File: config.mk
export PLATFORM = ihp-sg13g2
export DESIGN_NAME = mcenoc_apb_arbiter
export DESIGN_NICKNAME = d
export VERILOG_FILES = /design/src/rtl/mcenoc_apb_pkg.sv /design/src/rtl/mcenoc_rr_arbiter.sv /design/src/rtl/mcenoc_apb_arbiter.sv
export SDC_FILE = /design/constraint.sdc
export NUM_CORES = 1
export LEC_CHECK = 0
export CAP_MARGIN = 0
export CORE_AREA = 20 20 392 395
export CTS_BUF_LIST = sg13g2_buf_2 sg13g2_buf_4 sg13g2_buf_8
export DETAILED_ROUTE_END_ITERATION = 16
export DIE_AREA = 0 0 412 415
export DONT_BUFFER_PORTS = 1
export PLACE_DENSITY = 0.36
export SLEW_MARGIN = 20
export SYNTH_ARGS = -nofsm -noshare
export SYNTH_HDL_FRONTEND = slang
export SYNTH_SLANG_ARGS = --single-unit
File: constraint.sdc
create_clock -name clk -period 6.2 [get_ports clk]
set_input_delay 1.24 -clock clk [delete_from_list [all_inputs] [get_ports clk]]
set_output_delay 1.24 -clock clk [all_outputs]
set_load 0.005 [all_outputs]
File: src/rtl/mcenoc_apb_pkg.sv
`default_nettype none
// ============================================================================
//  Module      : mcenoc_apb_pkg
//  Description : Shared types and constants for the multi-core APB arbiter:
//                arbiter state encoding, APB bus widths, the full write strobe
//                and the grant index width helper.
//  Revision    : 1.0 - initial release
// ============================================================================
package mcenoc_apb_pkg;

   localparam int          APB_DW    = 32;
   localparam int          APB_AW    = 32;
   localparam logic [3:0]  PSTRB_ALL = 4'hF;

   localparam logic [1:0]  ST_IDLE   = 2'd0;
   localparam logic [1:0]  ST_SETUP  = 2'd1;
   localparam logic [1:0]  ST_ACCESS = 2'd2;
   localparam logic [1:0]  ST_DONE   = 2'd3;

   typedef enum logic [1:0] {
      IDLE   = ST_IDLE,
      SETUP  = ST_SETUP,
      ACCESS = ST_ACCESS,
      DONE   = ST_DONE
   } arb_state_t;

   // Width of a requester index; a single requester still needs one bit.
   function automatic int idx_width(input int n);
      return (n > 1) ? $clog2(n) : 1;
   endfunction

endpackage
`default_nettype wire

File: src/rtl/mcenoc_rr_arbiter.sv
`default_nettype none
// ============================================================================
//  Module      : mcenoc_rr_arbiter
//  Description : Combinational round-robin pick. Returns the first asserted
//                request at or after the pointer, wrapping modulo N.
//  Ports       : i_req   [N-1:0]  request vector
//                i_ptr   [IW-1:0] priority pointer (highest priority index)
//                o_grant [N-1:0]  one-hot grant (zero when no request)
//                o_idx   [IW-1:0] binary index of the grant
//                o_any            at least one request present
//  Revision    : 1.0 - initial release
// ============================================================================
module mcenoc_rr_arbiter
   import mcenoc_apb_pkg::*;
#(
   parameter int N  = 16,
   parameter int IW = idx_width(N)
) (
   input  logic [N-1:0]  i_req,
   input  logic [IW-1:0] i_ptr,
   output logic [N-1:0]  o_grant,
   output logic [IW-1:0] o_idx,
   output logic          o_any
);

   always_comb begin
      o_grant = '0;
      o_idx   = '0;
      o_any   = 1'b0;
      // Scan N positions starting at the pointer; first hit wins.
      for (int j = 0; j < N; j++) begin
         int k;
         k = int'(i_ptr) + j;
         if (k >= N) k = k - N;
         if (!o_any && i_req[k]) begin
            o_any      = 1'b1;
            o_idx      = IW'(k);
            o_grant[k] = 1'b1;
         end
      end
   end

endmodule
`default_nettype wire

File: src/rtl/mcenoc_apb_arbiter.sv
`default_nettype none
// ============================================================================
//  Module      : mcenoc_apb_arbiter
//  Description : Shares one APB completer between NUM_REQ cores. Single 32-bit
//                read/write requests, round-robin grant, one transfer in
//                flight, one-cycle one-hot completion pulse with response.
//  Config      : MCENOC_APB_TIMEOUT_EN - when defined, an ACCESS phase lasting
//                TIMEOUT_CYCLES cycles without pready is ended with rsp_err=1.
//  Ports       : clk, reset (sync, active-high)
//                req_valid/req_write [NUM_REQ], req_addr/req_wdata [NUM_REQ*32]
//                req_done [NUM_REQ], rsp_rdata [32], rsp_err
//                APB: paddr, psel, penable, pwrite, pwdata, pstrb, pprot,
//                     pready, prdata, pslverr
//  Revision    : 1.0 - initial release
// ============================================================================
module mcenoc_apb_arbiter
   import mcenoc_apb_pkg::*;
#(
   parameter int NUM_REQ        = 16,
   parameter int TIMEOUT_CYCLES = 255
) (
   input  logic                      clk,
   input  logic                      reset,
   input  logic [NUM_REQ-1:0]        req_valid,
   input  logic [NUM_REQ-1:0]        req_write,
   input  logic [NUM_REQ*APB_AW-1:0] req_addr,
   input  logic [NUM_REQ*APB_DW-1:0] req_wdata,
   output logic [NUM_REQ-1:0]        req_done,
   output logic [APB_DW-1:0]         rsp_rdata,
   output logic                      rsp_err,
   output logic [APB_AW-1:0]         paddr,
   output logic                      psel,
   output logic                      penable,
   output logic                      pwrite,
   output logic [APB_DW-1:0]         pwdata,
   output logic [3:0]                pstrb,
   output logic [2:0]                pprot,
   input  logic                      pready,
   input  logic [APB_DW-1:0]         prdata,
   input  logic                      pslverr
);

   localparam int IW = idx_width(NUM_REQ);

   if (NUM_REQ < 1 || TIMEOUT_CYCLES < 1) begin : g_param_check
      $error("mcenoc_apb_arbiter: NUM_REQ and TIMEOUT_CYCLES must be >= 1");
   end

   arb_state_t          r_state;
   logic [IW-1:0]       r_ptr;
   logic [IW-1:0]       r_gidx;
   logic [NUM_REQ-1:0]  r_gsel;
   logic [APB_AW-1:0]   r_paddr;
   logic [APB_DW-1:0]   r_pwdata;
   logic                r_pwrite;
   logic [APB_DW-1:0]   r_rdata;
   logic                r_err;

   logic [NUM_REQ-1:0]  w_grant;
   logic [IW-1:0]       w_idx;
   logic                w_any;

`ifdef MCENOC_APB_TIMEOUT_EN
   localparam int TCW = ($clog2(TIMEOUT_CYCLES + 1) > 8) ? $clog2(TIMEOUT_CYCLES + 1) : 8;
   logic [TCW-1:0]      r_tcnt;
`endif

   mcenoc_rr_arbiter #(
      .N  (NUM_REQ),
      .IW (IW)
   ) u_rr (
      .i_req   (req_valid),
      .i_ptr   (r_ptr),
      .o_grant (w_grant),
      .o_idx   (w_idx),
      .o_any   (w_any)
   );

   always_ff @(posedge clk) begin
      if (reset) begin
         r_state  <= IDLE;
         r_ptr    <= '0;
         r_gidx   <= '0;
         r_gsel   <= '0;
         r_paddr  <= '0;
         r_pwdata <= '0;
         r_pwrite <= 1'b0;
         r_rdata  <= '0;
         r_err    <= 1'b0;
`ifdef MCENOC_APB_TIMEOUT_EN
         r_tcnt   <= '0;
`endif
      end else begin
         case (r_state)
            IDLE: begin
               // Request fields are latched here so the APB phase stays
               // stable regardless of what the requesters do afterwards.
               if (w_any) begin
                  r_gidx   <= w_idx;
                  r_gsel   <= w_grant;
                  r_paddr  <= req_addr[APB_AW*int'(w_idx) +: APB_AW];
                  r_pwdata <= req_wdata[APB_DW*int'(w_idx) +: APB_DW];
                  r_pwrite <= req_write[w_idx];
                  r_state  <= SETUP;
               end
            end
            SETUP: begin
`ifdef MCENOC_APB_TIMEOUT_EN
               r_tcnt  <= '0;
`endif
               r_state <= ACCESS;
            end
            ACCESS: begin
               // pready has priority over an expiring timeout.
               if (pready) begin
                  r_rdata <= r_pwrite ? '0 : prdata;
                  r_err   <= pslverr;
                  r_state <= DONE;
               end
`ifdef MCENOC_APB_TIMEOUT_EN
               else if (r_tcnt == TCW'(TIMEOUT_CYCLES - 1)) begin
                  r_rdata <= '0;
                  r_err   <= 1'b1;
                  r_state <= DONE;
               end else begin
                  r_tcnt  <= r_tcnt + TCW'(1);
               end
`endif
            end
            DONE: begin
               // Next search starts just past the winner.
               if (r_gidx == IW'(NUM_REQ - 1)) r_ptr <= '0;
               else                            r_ptr <= r_gidx + IW'(1);
               r_state <= IDLE;
            end
            default: r_state <= IDLE;
         endcase
      end
   end

   assign psel      = (r_state == SETUP) || (r_state == ACCESS);
   assign penable   = (r_state == ACCESS);
   assign paddr     = r_paddr;
   assign pwrite    = r_pwrite;
   assign pwdata    = r_pwdata;
   assign pstrb     = r_pwrite ? PSTRB_ALL : 4'h0;
   assign pprot     = 3'b000;
   assign req_done  = (r_state == DONE) ? r_gsel : '0;
   assign rsp_rdata = r_rdata;
   assign rsp_err   = r_err;

endmodule
`default_nettype wire

# Yosys cells after proc, flatten, opt, wreduce, memory -nomap -nowiden
# Cells that the tools add are included.
# W data, S select, Z words.
[word_totals]
latchBits = 0
rom_bits = 0
ramBits = 0
n_memories = 0
ff_bits = 124
out_inout_bits = 123
wordCells = 317
[op_classes]
n_mul = 0
n_bitwise = 15
order_cmp = 49
shift = 2
n_reduce_logical = 51
addsub = 32
n_eq_ne = 6
div = 0
n_mux = 153
[ops]
columns = ["operator", "n"]
rows = [
  ["$shiftx A512 B10 Y32", 2],
  ["$mux W32", 17],
  ["$ge A32 B1 Y1 const B", 16],
  ["$lt A32 B6 Y1 const B", 16],
  ["$ge A32 B6 Y1 const B", 15],
  ["$sub A32 B6 Y32 const B", 15],
  ["$mux W16", 17],
  ["$or A16 B16 Y16", 15],
  ["$mux W4", 18],
  ["$bmux W1 S4", 17],
  ["$mux W1", 65],
  ["$demux W1 S4", 16],
  ["$add A4 B4 Y5 const B", 8],
  ["$logic_and A1 B1 Y1", 31],
  ["$add A4 B3 Y5 const B", 4],
  ["$logic_not A1 Y1", 15],
  ["$add A4 B2 Y5 const B", 2],
  ["$pmux W2 S4", 1],
  ["$reduce_and A2 Y1", 3],
  ["$sub A4 B5 Y6 const B", 1],
  ["$add A4 B1 Y5 const B", 1],
  ["$ge A4 B5 Y1 const B", 1],
  ["$lt A4 B5 Y1 const B", 1],
  ["$add A4 B1 Y4 const B", 1],
  ["other kinds (7)", 10],
]

# Logic depth before layout (Yosys ltp)
# Gate-level depths: netlist of run 1.
[logic_depth]
depth_word = 53
ltp_mapped = 24

# By module
# Synthesis of run 1 repeated with hierarchy kept, for this count alone.
[hier_totals]
cells_unflattened = 1677
hier_area_um2 = 32580.8
[modules_own_cells]
columns = ["module", "n_inst", "cells_each", "seq_area_each_um2", "area_per_inst_um2"]
rows = [
  ["mcenoc_apb_arbiter", 1, 991, 6074.6, 25124.7],
  ["mcenoc_rr_arbiter", 1, 686, 0.0, 7456.1],
]

# Least setup slack after synthesis of run 1
# OpenSTA, ideal clock, no wires.
[synth_path]
path_type = "input-to-reg"
start = "input port req_valid[3]"
end = "register r_paddr[0] (netlist: paddr[0])"
stages = 22
required_time_ps = 6073
path_buffers = 9
arrival_time_ps = 3629
setup_ps = 127
slack_ps = 2444
path_cell_list = "buf_1 mux2_1 mux4_1 buf_4 mux2_1 buf_4 or3_1 buf_4 or4_1 buf_4 nor4_2 buf_8 nor4_1 o21ai_1 and2_1 buf_8 buf_16 buf_16 mux4_1 nor2_1 or4_1 a21oi_2"
[synth_between]
elab_chain_cells = 50
[synth_lines]
columns = ["item", "line", "text"]
rows = [
  ["start: declaration", "mcenoc_apb_arbiter.sv:24", "input logic [NUM_REQ-1:0] req_valid,"],
  ["$bmux W1 S4", "mcenoc_rr_arbiter.sv:35", "if (!o_any && i_req[k]) begin"],
  ["$mux W1 (not written as such) (2 in a row)", "mcenoc_rr_arbiter.sv:35", ""],
  ["$mux W1", "mcenoc_rr_arbiter.sv:35", ""],
  ["$logic_not A1 Y1", "mcenoc_rr_arbiter.sv:35", ""],
  ["$logic_and A1 B1 Y1", "mcenoc_rr_arbiter.sv:35", ""],
  ["$mux W1", "mcenoc_rr_arbiter.sv:35", ""],
  ["$logic_not A1 Y1", "mcenoc_rr_arbiter.sv:35", ""],
  ["$logic_and A1 B1 Y1", "mcenoc_rr_arbiter.sv:35", ""],
  ["[... 33 more ...]", "n/a", ""],
  ["$mux W1", "mcenoc_rr_arbiter.sv:35", ""],
  ["$logic_not A1 Y1", "mcenoc_rr_arbiter.sv:35", ""],
  ["$logic_and A1 B1 Y1", "mcenoc_rr_arbiter.sv:35", ""],
  ["$mux W1", "mcenoc_rr_arbiter.sv:35", ""],
  ["$logic_not A1 Y1", "mcenoc_rr_arbiter.sv:35", ""],
  ["$logic_and A1 B1 Y1", "mcenoc_rr_arbiter.sv:35", ""],
  ["$mux W4 or $mux W1 (tied branches)", "mcenoc_rr_arbiter.sv:35", ""],
  ["$shiftx A512 B10 Y32 or $reduce_and A2 Y1 (tied branches)", "n/a", ""],
  ["end signal: assignment", "mcenoc_apb_arbiter.sv:101", "r_paddr <= req_addr[APB_AW*int'(w_idx) +: APB_AW];"],
  ["end: declaration", "mcenoc_apb_arbiter.sv:53", "logic [APB_AW-1:0] r_paddr;"],
]
# Parallel ways exist; a longest one is shown, timed or not. The select of a mux whose other input is x is not followed.
# A chain may end at the register's enable or synchronous reset.

# Final worst setup path of run 1
[layout_path]
start = "register r_ptr[2]"
end = "register r_paddr[7] (netlist: paddr[7])"
[layout_between]
elab_chain_cells = 52
[layout_lines]
columns = ["item", "line", "text"]
rows = [
  ["start: declaration", "mcenoc_apb_arbiter.sv:50", "logic [IW-1:0] r_ptr;"],
  ["start signal: assignment", "mcenoc_apb_arbiter.sv:133", "else r_ptr <= r_gidx + IW'(1);"],
  ["branches (longest 52 deep; another with $sub A32 B6 Y32)", "n/a", ""],
]
# Several ways; the timed one is not identified. The select of a mux whose other input is x is not followed.

==> parameters.txt, run 1 <==
Parameter                              Value

Status
  Run status    finished with violations
  Violations in the final reports    max-fanout violations

Placement
  Port-buffer cells    0
  DP Cell Count    2327
  Placed instance area    33200 sq um
  Routability cong.    0.843
  DP Wirelength    140000 um
  Minimum setup slack after placement    1.04 ns

Clock tree
  Clk slew on worst S/H paths    0.02 ns
  Number of setup buffers added after CTS    0
  Number of hold-repair buffers added at the cts stage    0
  Maximum root-to-sink buffer count    3
  Total number of H-tree levels    5
  Clock tree root buffer cell    sg13g2_buf_8
  CTS tree    built
  Number of buffers created by CTS    49
  CTS-repair resized insts    0
  CTS Sinks    124
  Clock insertion delay at the later pin of the skew report    0.34 ns

Timing
  Count of endpoints failing setup in the final report    0
  Number of max-fanout violations in the final report    1
  Final setup TNS    0 ns
  Period Utilization, post-route    0.769
  Measured slew at the worst slew-check pin    0.895 ns
  Hold Vio Cnt, Final    0
  Final setup slack of the worst path    1.43 ns
  Relative max-transition margin    0.643
  Fin. max-slew vios    0
  Clock period minus final worst setup slack    4.77 ns
  Hold WS    0.301 ns
  Achievable clock frequency    210 MHz
  Setup repair after global routing missed its margin    no
  Final Skew    0.0164 ns

Cells and area
  Total Nets Final    3470
  Final std cells w/o fill    2387
  Final std cell area, no fill    34400 sq um
  Synthesis-to-finish area growth    1.88%
  Share of post-route cells with drive strength above 1    0.0458

Drt
  Routed length on Metal2    74700 um
  Antenna Nets Post-Route    0
  Wire per inst    66.6 um
  Total routed wirelength    159000 um
  DRC violation count after routing    0
  Length of the first detailed-routing pass in iterations    4
  Detailed router's first-iteration violation count    1450
  Metal4 wirelength from detailed routing    7160 um
  Detail Route Metal3 WL    76300 um
  Via count    18833
  Number of vias per cell after detailed routing    7.89

Synthesis
  Instance count of the mapped netlist    2213
  Area contributors post-synth    sg13g2_dfrbpq_1 (18%), sg13g2_mux4_1 (17%), sg13g2_mux2_1 (16%), sg13g2_nor2_1 (5.7%), sg13g2_nand2_1 (5.6%)
  Mean area per synthesized cell    15.2 sq um
  Register bit count reported by yosys    124
  Cell variety after synth    38
  Synth area leader    sg13g2_dfrbpq_1
  Area share of the leading cell type in the synthesized netlist    0.180
  Cell Area, Synth    33700 sq um
  Yosys Warn Count    1
  Portion of the post-synthesis area used by sequential elements    0.180

Setup path
  Minimum setup slack among reg-to-reg paths    1.43 ns
  Required time at the worst-slack endpoint    6.41 ns
  Worst setup EP type    flip-flop
  Critical Setup Path Class    flip-flop to flip-flop
  Crit path max fanout    8
  Arrival @ worst endpoint    4.97 ns
  CP startpoint kind    flip-flop

Power and ir drop
  PwrDens    204 nW/um^2
  Lkg Pwr    6570 nW
  Max rail drop VDD    0.00404 V

Floorplan
  Area enclosed by the die boundary    171000 sq um
  Starting Density    0.245
  Placement row count    98
  Tapcells inserted    0
  Die extent in x    412 um
  Die height    415 um
  Area of the core region    138000 sq um
  I/O pin count    1215

Global routing
  Initial antenna violation count    19
  GRT Residual Overflow    0
  First-pass GRT wire length    208000 um
  Number of global-route vias before repair    19677
  Total global routing track utilization    0.116
  Maximum number of pins on one net before global-route repair    127

Hold path
  Worst min-delay path class    flip-flop to flip-flop

Run
  Max-cap violation count    0
[synthesized netlist by cell type]
cell type          n
sg13g2_buf_1     147
sg13g2_nand3b_1   38
sg13g2_or2_1      12
sg13g2_a22oi_1   142
sg13g2_buf_4      52
sg13g2_mux2_1    302
sg13g2_or3_1       6
sg13g2_nor2_2      1
sg13g2_tiehi       1
sg13g2_dfrbpq_1  124
sg13g2_xor2_1      3
sg13g2_nor3_1     31
sg13g2_inv_1      12
sg13g2_and3_1     70
sg13g2_a21oi_1   112
sg13g2_nor4_2      5
sg13g2_a221oi_1   42
sg13g2_a21o_1      7
sg13g2_nor2_1    264
sg13g2_buf_8      50
sg13g2_or4_1      70
sg13g2_a21oi_2    34
sg13g2_tielo       1
sg13g2_and2_1     53
sg13g2_inv_2       1
sg13g2_mux4_1    148
sg13g2_nor4_1     15
sg13g2_buf_2      50
sg13g2_nand4_1    22
sg13g2_nor3_2      1
sg13g2_nand2_1   260
sg13g2_nand3_1    38
sg13g2_buf_16      6
sg13g2_xnor2_1     8
sg13g2_nor2b_1    19
sg13g2_nand2b_1   12
sg13g2_and4_1      4
sg13g2_o21ai_1    50
[cells by family (layout without fill, tap and decap cells)]
family                 count (synthesis)  in the layout  share of synthesized area
other                                  2            134                   0.000430
multiplexers                         450            450                      0.330
buffers and inverters                318            360                      0.113
flip-flops                           124            124                      0.180
AND/OR/NAND/NOR                      921            921                      0.248
XOR/XNOR                              11             11                    0.00473
AO/OA/AOI/OAI                        387            387                      0.125
[critical path: stages (launching register included)]
cell and delay (ns):
sg13g2_dfrbpq_1 0.27, sg13g2_buf_1 0.26, sg13g2_nor2b_1 0.35, sg13g2_buf_1 0.27, sg13g2_a22oi_1 0.21, sg13g2_and2_1 0.12, sg13g2_a22oi_1 0.28, sg13g2_or4_1 0.22
sg13g2_buf_1 0.14, sg13g2_buf_1 0.19, sg13g2_o21ai_1 0.10, sg13g2_o21ai_1 0.06, sg13g2_nand4_1 0.22, sg13g2_nor2_1 0.26, sg13g2_buf_8 0.16, sg13g2_buf_1 0.18
sg13g2_buf_1 0.24, sg13g2_buf_1 0.27, sg13g2_buf_1 0.26, sg13g2_mux4_1 0.34, sg13g2_nand2_1 0.07, sg13g2_and3_1 0.12, sg13g2_a21oi_2 0.05
[registers in the layout (all words and copies together) (netlist names)]
name       count
paddr         32
pwdata        32
pwrite         1
r_gidx         4
r_gsel        16
r_ptr          4
r_state        2
rsp_err        1
rsp_rdata     32
[final cells by class]
| type | instances | area, sq um |
|---|---|---|
| Multi-Input combinational cell | 1769 | 23800 |
| Tie cell | 127 | 922 |
| Timing Repair Buffer | 294 | 2240 |
| Antenna cell | 7 | 38.1 |
| Inverter | 13 | 72.6 |
| Sequential cell | 124 | 6070 |
| Clock buffer | 49 | 1160 |
| Fill cell | 9606 | 103000 |
| Clock inverter | 4 | 21.8 |
[report_power, final]
| group | total, mW | internal, mW | switching [mW] |
|---|---|---|---|
| Combinational | 4.46 | 2.32 | 2.13 |
| Clock | 0.893 | 0.579 | 0.307 |
| Sequential | 1.68 | 1.45 | 0.226 |
[metrics by stage]
stage	util	total power [mW]
finish	0.250	7.03
global route	0.250	7.47
CTS	0.249	7.09
detailed placement	0.241	6.16
global placement	0.241	6.16
floorplan	-	5.35
[layer usage]
layer | track usage | part of all wire
Metal3 | 0.200 | 0.48
Metal5 | 0.00252 | 0.0051
Metal2 | 0.255 | 0.47
Metal4 | 0.0113 | 0.045
[path summary, 6_finish.rpt]
path,endpoint,from,cells after the start
setup / recovery,paddr[7],r_ptr[2],22
hold / removal,r_gsel[9],r_gsel[9],2
setup reg to reg,paddr[7],r_ptr[2],22
hold reg to reg,r_gsel[9],r_gsel[9],2
[layout by cell type (no fill, tap or decap), types with 70 or more instances in the layout]
master,n
sg13g2_and3_1,70
sg13g2_tiehi,124
sg13g2_a21oi_1,112
sg13g2_or4_1,70
sg13g2_nor2_1,264
sg13g2_dfrbpq_1,124
sg13g2_mux4_1,148
sg13g2_buf_1,276
sg13g2_nand2_1,260
sg13g2_a22oi_1,142
sg13g2_mux2_1,302
No activity file was read; power rests on OpenSTA's default activity.
==> run 2, diff against run 1 <==
clock period = 4.4 ns   (was 6.2 ns; I/O delays follow)
==> parameters.txt, run 2 (synthesis results as in run 1) <==
Parameter                              Value

Global routing
  GRT Residual Overflow    0 (unchanged)
  Number of global-route vias before repair    19832 (+0.79%)
  Initial antenna violation count    20 (+1)
  Maximum number of pins on one net before global-route repair    127 (unchanged)
  Total global routing track utilization    0.117 (+0.000942)
  First-pass GRT wire length    210000 um (+0.69%)

Cells and area
  Finished Core Util    0.255 (+0.00564)
  Total Nets Final    3529 (+1.7%)
  Synthesis-to-finish area growth    4.18%
  Share of post-route cells with drive strength above 1    0.0677 (+0.0219)
  Commonest non-fill, non-tap cell in the layout    sg13g2_mux2_1
  Most used cells in the layout excluding fill and tap cells    sg13g2_mux2_1 (302), sg13g2_buf_1 (281), sg13g2_nor2_1 (263)
  Fill cell total of the finished layout    9573 (-0.34%)

Timing
  Number of max-fanout violations in the final report    1 (unchanged)
  Count of endpoints failing setup in the final report    0 (unchanged)
  Setup repair after global routing missed its margin    yes
  Measured slew at the worst slew-check pin    0.852 ns (-0.0429 ns)
  Hold Vio Cnt, Final    0 (unchanged)
  Final Skew    0.0169 ns (+0.000585 ns)
  Fin. max-slew vios    0 (unchanged)
  Clock period minus final worst setup slack    4.07 ns (-0.698 ns)
  Final setup TNS    0 ns (unchanged)
  Achievable clock frequency    246 MHz (+17%)
  Relative max-transition margin    0.660 (+0.0171)
  Period Utilization, post-route    0.925 (+0.156)
  Hold WS    0.305 ns (+0.00370 ns)

Placement
  Routability cong.    0.842 (-0.14%)
  Port-buffer cells    0 (unchanged)
  DP Wirelength    142000 um (+1.2%)

Floorplan
  Tapcells inserted    0 (unchanged)
  Die extent in x    412 um (unchanged)
  Placement row count    98 (unchanged)
  Starting Density    0.245 (unchanged)
  Area of the core region    138000 sq um (unchanged)
  I/O pin count    1215 (unchanged)
  Die height    415 um (unchanged)
  Area enclosed by the die boundary    171000 sq um (unchanged)

Setup path
  Worst setup EP type    flip-flop
  Reg2reg path depth    22 (unchanged)
  Series of cell instances along the critical path    buf_4 > buf_1 > buf_1 > inv_2 > buf_1 > a21oi_1 > mux4_1 > mux2_1 > and4_1 > or2_1 > o21ai_1 > nand4_1 > nor2_2 > buf_4 > buf_2 > buf_1 > buf_1 > buf_8 > mux4_1 > nand2_1 > and3_1 > a21oi_1
  Family with the most delay on the worst path    buffers and inverters
  Critical path launch point    r_ptr[0]
  Cell at the slowest stage of the critical path    sg13g2_mux4_1
  Buffering stage count on the worst path with inverters included    10 (+1)
  Longest individual stage delay on the worst path    0.29 ns (-0.06 ns)
  Worst reg2reg path startpoint    r_ptr[0]
  Crit path max fanout    8 (unchanged)
  Arrival @ worst endpoint    4.27 ns (-0.70 ns)
  Critical path depth in cells    22 (unchanged)
  CP startpoint kind    flip-flop
  Required time at the worst-slack endpoint    4.60 ns (-1.81 ns)
  Most numerous cell on the critical path    sg13g2_buf_1
  Critical Setup Path Class    flip-flop to flip-flop

Drt
  Total routed wirelength    160000 um (+0.78%)
  Number of vias per cell after detailed routing    7.81 (-0.95%)
  DRC violation count after routing    0 (unchanged)
  Via count    19084 (+1.3%)
  Routed length on Metal2    75500 um (+1.2%)
  Antenna Nets Post-Route    0 (unchanged)
  Wire per inst    65.6 um (-1.5%)
  Detail Route Metal3 WL    76500 um (+0.22%)
  Metal4 wirelength from detailed routing    7400 um (+3.4%)
  Length of the first detailed-routing pass in iterations    6 (+2)
  Detailed router's first-iteration violation count    1481 (+2.1%)

Hold path
  Worst min-delay path class    flip-flop to flip-flop
  WHS Path Cells    2 (unchanged)
  Hold Crit Start    r_gsel[4]

Clock tree
  Total number of H-tree levels    5 (unchanged)
  Clock tree root buffer cell    sg13g2_buf_8
  CTS Sinks    124 (unchanged)
  Clk slew on worst S/H paths    0.02 ns (about the same)
  Number of buffers created by CTS    49 (unchanged)
  Clock insertion delay at the later pin of the skew report    0.34 ns (about the same)
  Maximum root-to-sink buffer count    3 (unchanged)
  CTS tree    built

Run
  Max-cap violation count    0 (unchanged)

Status
  Run status    finished with violations
  Violations in the final reports    max-fanout violations

Power and ir drop
  Lkg Pwr    6540 nW (-0.56%)
  Max rail drop VDD    0.00750 V (+86%)
  PwrDens    289 nW/um^2 (+41%)
run 2: path summary, 6_finish.rpt:
check	endpoint	slack, ns
worst max register to register	pwdata[11]	0.33
worst min-delay path	r_gsel[4]	0.30
worst max-delay path	pwdata[11]	0.33
worst min register to register	r_gsel[4]	0.30
run 2: cell type report:
| cell class | count | area [sq um] | area share |
|---|---|---|---|
| Multi-Input combinational cell | 1769 | 23900 | 0.679 |
| Sequential cell | 124 | 6070 | 0.173 |
| Timing Repair Buffer | 353 | 3030 | 0.0862 |
| Clock buffer | 49 | 1160 | 0.0329 |
| Tie cell | 127 | 922 | 0.0262 |
| Inverter | 13 | 74.4 | 0.00212 |
| Clock inverter | 4 | 21.8 | 0.000620 |
| Antenna cell | 3 | 16.3 | 0.000465 |
run 2: metrics by stage:
stage | cell area (sq um) | setup slack (ns) | total power [mW] | cells
finish | 35100 | 0.332 | 10.2 | 2442
floorplan | 34600 | 1.00 | 7.53 | 2338
detailed placement | 33900 | 0.0143 | 8.93 | 2381
global route | 35100 | -0.0538 | 10.8 | 2442
CTS | 35100 | 0.0108 | 10.2 | 2434
global placement | 33900 | 0.0884 | 8.93 | 2379
run 2: repair_timing:
item,CTS,global route
hold buffers,0,0
setup buffers,0,5
endpoints found under the setup margin,0,42
gates resized for setup,0,2
run 2: where the power goes:
part | internal, mW | total, mW | switching [mW]
Clock | 0.817 | 1.27 | 0.448
Sequential | 2.05 | 2.37 | 0.321
Combinational | 3.48 | 6.52 | 3.05
Total | 6.34 | 10.2 | 3.81
run 2: worst min-delay path: stages (launching register included):
cell	delay (ns)
sg13g2_dfrbpq_1	0.17
sg13g2_a21oi_1	0.07
sg13g2_nor2_1	0.03
run 2: layer usage:
metal	vias to the layer above	part of all wire	GRT usage
Metal5	-	0.0049	0.00118
Metal4	76	0.046	0.00995
Metal3	755	0.48	0.202
Metal1	8739	-	-
Metal2	9514	0.47	0.260
==> run 3, diff against run 2 <==
BUFFER_PORTS_ARGS = -buffer_cell sg13g2_buf_4   (was unset)
CORE_AREA = 20 20 396 399   (was 20 20 392 395)
DIE_AREA = 0 0 416 419   (was 0 0 412 415)
DONT_BUFFER_PORTS = unset   (was 1)
PLACE_DENSITY = 0.45   (was 0.36)
SKIP_LAST_GASP = 1   (was unset)
==> parameters.txt, run 3 (synthesis results as in run 1) <==
Parameter                              Value

Setup path
  Cell at the slowest stage of the critical path    sg13g2_nand4_1
  Critical Setup Path Class    flip-flop to flip-flop
  Crit path max fanout    8 (unchanged)
  CP startpoint kind    flip-flop
  Series of cell instances along the critical path    buf_2 > buf_2 > buf_2 > mux2_1 > mux2_1 > mux4_1 > or3_1 > or4_1 > buf_1 > nor2_1 > a221oi_1 > nand4_1 > or2_1 > nor3_2 > buf_8 > buf_2 > buf_1 > a22oi_1 > and3_1 > a21oi_2
  Worst setup EP type    flip-flop
  Most numerous cell on the critical path    sg13g2_buf_2
  Family with the most delay on the worst path    simple AND/OR/NAND/NOR gates
  Buffering stage count on the worst path with inverters included    7 (-3)
  Required time at the worst-slack endpoint    4.60 ns (about the same)
  Arrival @ worst endpoint    4.26 ns (about the same)
  Longest individual stage delay on the worst path    0.59 ns (+0.30 ns)

Power and ir drop
  PwrDens    212 nW/um^2 (-27%)
  Sw Share    0.367 (-0.00865)
  Cell Int Power    7.07 mW (+11%)
  Part of the power in registers    0.199 (-0.034)
  Overall Power    11.2 mW (+9.9%)
  Gate power share    0.687 (+0.045)
  Part of the total power dissipated in the clock network    0.114 (-0.011)
  Net switching power of the design    4.10 mW (+7.4%)
  Lkg Pwr    5900 nW (-9.7%)
  Max rail drop VDD    0.00570 V (-24%)

Placement
  Placed instance area    51500 sq um (+52%)
  Routability cong.    0.746 (-11%)
  Minimum setup slack after placement    0.240 ns (+0.226 ns)
  DP Wirelength    182000 um (+28%)
  Port-buffer cells    1211 (+1211)

Timing
  Count of endpoints failing setup in the final report    0 (unchanged)
  Number of max-fanout violations in the final report    1 (unchanged)
  Final setup TNS    0 ns (unchanged)
  Setup repair after global routing missed its margin    no
  Final Skew    0.00833 ns (-0.00861 ns)
  Achievable clock frequency    246 MHz (+0.18%)
  Period Utilization, post-route    0.923 (-0.00162)
  Final setup slack of the worst path    0.339 ns (+0.00714 ns)
  Measured slew at the worst slew-check pin    0.685 ns (-0.168 ns)
  Relative max-transition margin    0.727 (+0.0669)
  Hold Vio Cnt, Final    0 (unchanged)
  Clock period minus final worst setup slack    4.06 ns (-0.00714 ns)
  Fin. max-slew vios    0 (unchanged)

Clock tree
  Clock tree root buffer cell    sg13g2_buf_8
  Clk slew on worst S/H paths    0.03 ns (about the same)
  CTS-repair resized insts    0 (unchanged)
  Maximum root-to-sink buffer count    3 (unchanged)
  Total number of H-tree levels    5 (unchanged)
  Number of buffers created by CTS    49 (unchanged)
  Number of hold-repair buffers added at the cts stage    0 (unchanged)
  Clock insertion delay at the later pin of the skew report    0.33 ns (about the same)
  CTS tree    built
  Number of setup buffers added after CTS    0 (unchanged)
  CTS Sinks    124 (unchanged)

Hold path
  Worst min-delay path class    flip-flop to flip-flop

Status
  Run status    finished with violations
  Violations in the final reports    max-fanout violations

Drt
  Number of vias per cell after detailed routing    6.54 (-16%)
  Routed length on Metal2    95100 um (+26%)
  Length of the first detailed-routing pass in iterations    5 (-1)
  Wire per inst    55.1 um (-16%)
  DRC violation count after routing    0 (unchanged)
  Total routed wirelength    201000 um (+26%)
  Via count    23910 (+25%)
  Antenna Nets Post-Route    0 (unchanged)
  Metal4 wirelength from detailed routing    6820 um (-7.8%)
  Detailed router's first-iteration violation count    1950 (+32%)
  Detail Route Metal3 WL    99000 um (+29%)

Global routing
  Initial antenna violation count    4 (-80%)
  Total global routing track utilization    0.145 (+0.0279)
  Maximum number of pins on one net before global-route repair    17 (-87%)
  First-pass GRT wire length    263000 um (+25%)
  GRT Residual Overflow    0 (unchanged)
  Number of global-route vias before repair    25179 (+27%)

Floorplan
  Starting Density    0.240 (-0.00527)
  Tapcells inserted    0 (unchanged)
  Area enclosed by the die boundary    174000 sq um (+1.9%)
  Die extent in x    416 um (+0.97%)
  Area of the core region    141000 sq um (+2.2%)
  Placement row count    99 (+1.0%)
  Die height    419 um (+0.96%)
  I/O pin count    1215 (unchanged)

Cells and area
  Share of post-route cells with drive strength above 1    0.378 (+0.311)
  Most used cells in the layout excluding fill and tap cells    sg13g2_buf_4 (1222), sg13g2_mux2_1 (302), sg13g2_buf_1 (276)
  Total Nets Final    4744 (+34%)
  Synthesis-to-finish area growth    56.2%
  Final std cell area, no fill    52700 sq um (+50%)
  Total inserted antenna cells    0 (-3)
  Commonest non-fill, non-tap cell in the layout    sg13g2_buf_4

Run
  Max-cap violation count    0 (unchanged)
==> run 3: cell count changes in the layout (fill, tap and decap cells not counted) <==
cell / previous run / this run
sg13g2_antennanp: 3 / 0
sg13g2_buf_1: 281 / 276
sg13g2_buf_16: 1 / 0
sg13g2_buf_2: 39 / 55
sg13g2_buf_4: 18 / 1222
sg13g2_buf_8: 63 / 64
sg13g2_inv_1: 15 / 16
sg13g2_inv_2: 2 / 1
sg13g2_nor2_1: 263 / 264
sg13g2_nor2_2: 2 / 1
==> run 3: cell type report <==
class	count	area, sq um
multi-input combinational	1769	23800
inverter	13	72.6
clock buffer	49	1160
sequential	124	6070
clock inverter	4	21.8
fill	9150	88000
timing repair buffer	1568	20600
tie	127	922
==> run 3: layer usage <==
layer / GRT usage / vias to the layer above / share of wire
Metal5: 0 / - / 0.0020
Metal3: 0.257 / 925 / 0.49
Metal1: - / 11162 / -
Metal4: 0.00261 / 57 / 0.034
Metal2: 0.324 / 11766 / 0.47
==> run 3: power by group through the flow <==
stage	combinational, mW	sequential [mW]	clock (mW)
after floorplan	5.37	2.16	0
after global placement	7.62	2.22	0
after detailed placement	7.62	2.23	0
after CTS	7.64	2.22	1.29
after global routing	8.12	2.25	1.35
final	7.68	2.22	1.27
==> run 3: final timing paths <==
| path | depth (start not counted) | endpoint | start | slack, ns |
|---|---|---|---|---|
| max | 20 | paddr[0] | r_ptr[0] | 0.34 |
| min | 2 | rsp_rdata[3] | rsp_rdata[3] | 0.30 |
| max reg2reg | 20 | paddr[0] | r_ptr[0] | 0.34 |
| min reg2reg | 2 | rsp_rdata[3] | rsp_rdata[3] | 0.30 |
==> run 3: stage by stage <==
step	hold WS, ns	instances	utilization
2_1_floorplan	0.277	2338	-
3_3_place_gp	0.288	3601	0.366
3_5_place_dp	0.293	3601	0.366
4_1_cts	0.299	3654	0.375
5_1_grt	0.316	3654	0.375
6_report	0.297	3654	0.375
==> run 3: worst reg2reg max path: cells and delay by family, from the launching register on <==
kind,cells,stage delay [ns]
buf+inv,7,1.20
compound gates,3,0.32
mux,3,0.50
simple gates,7,1.59
flops,1,0.31
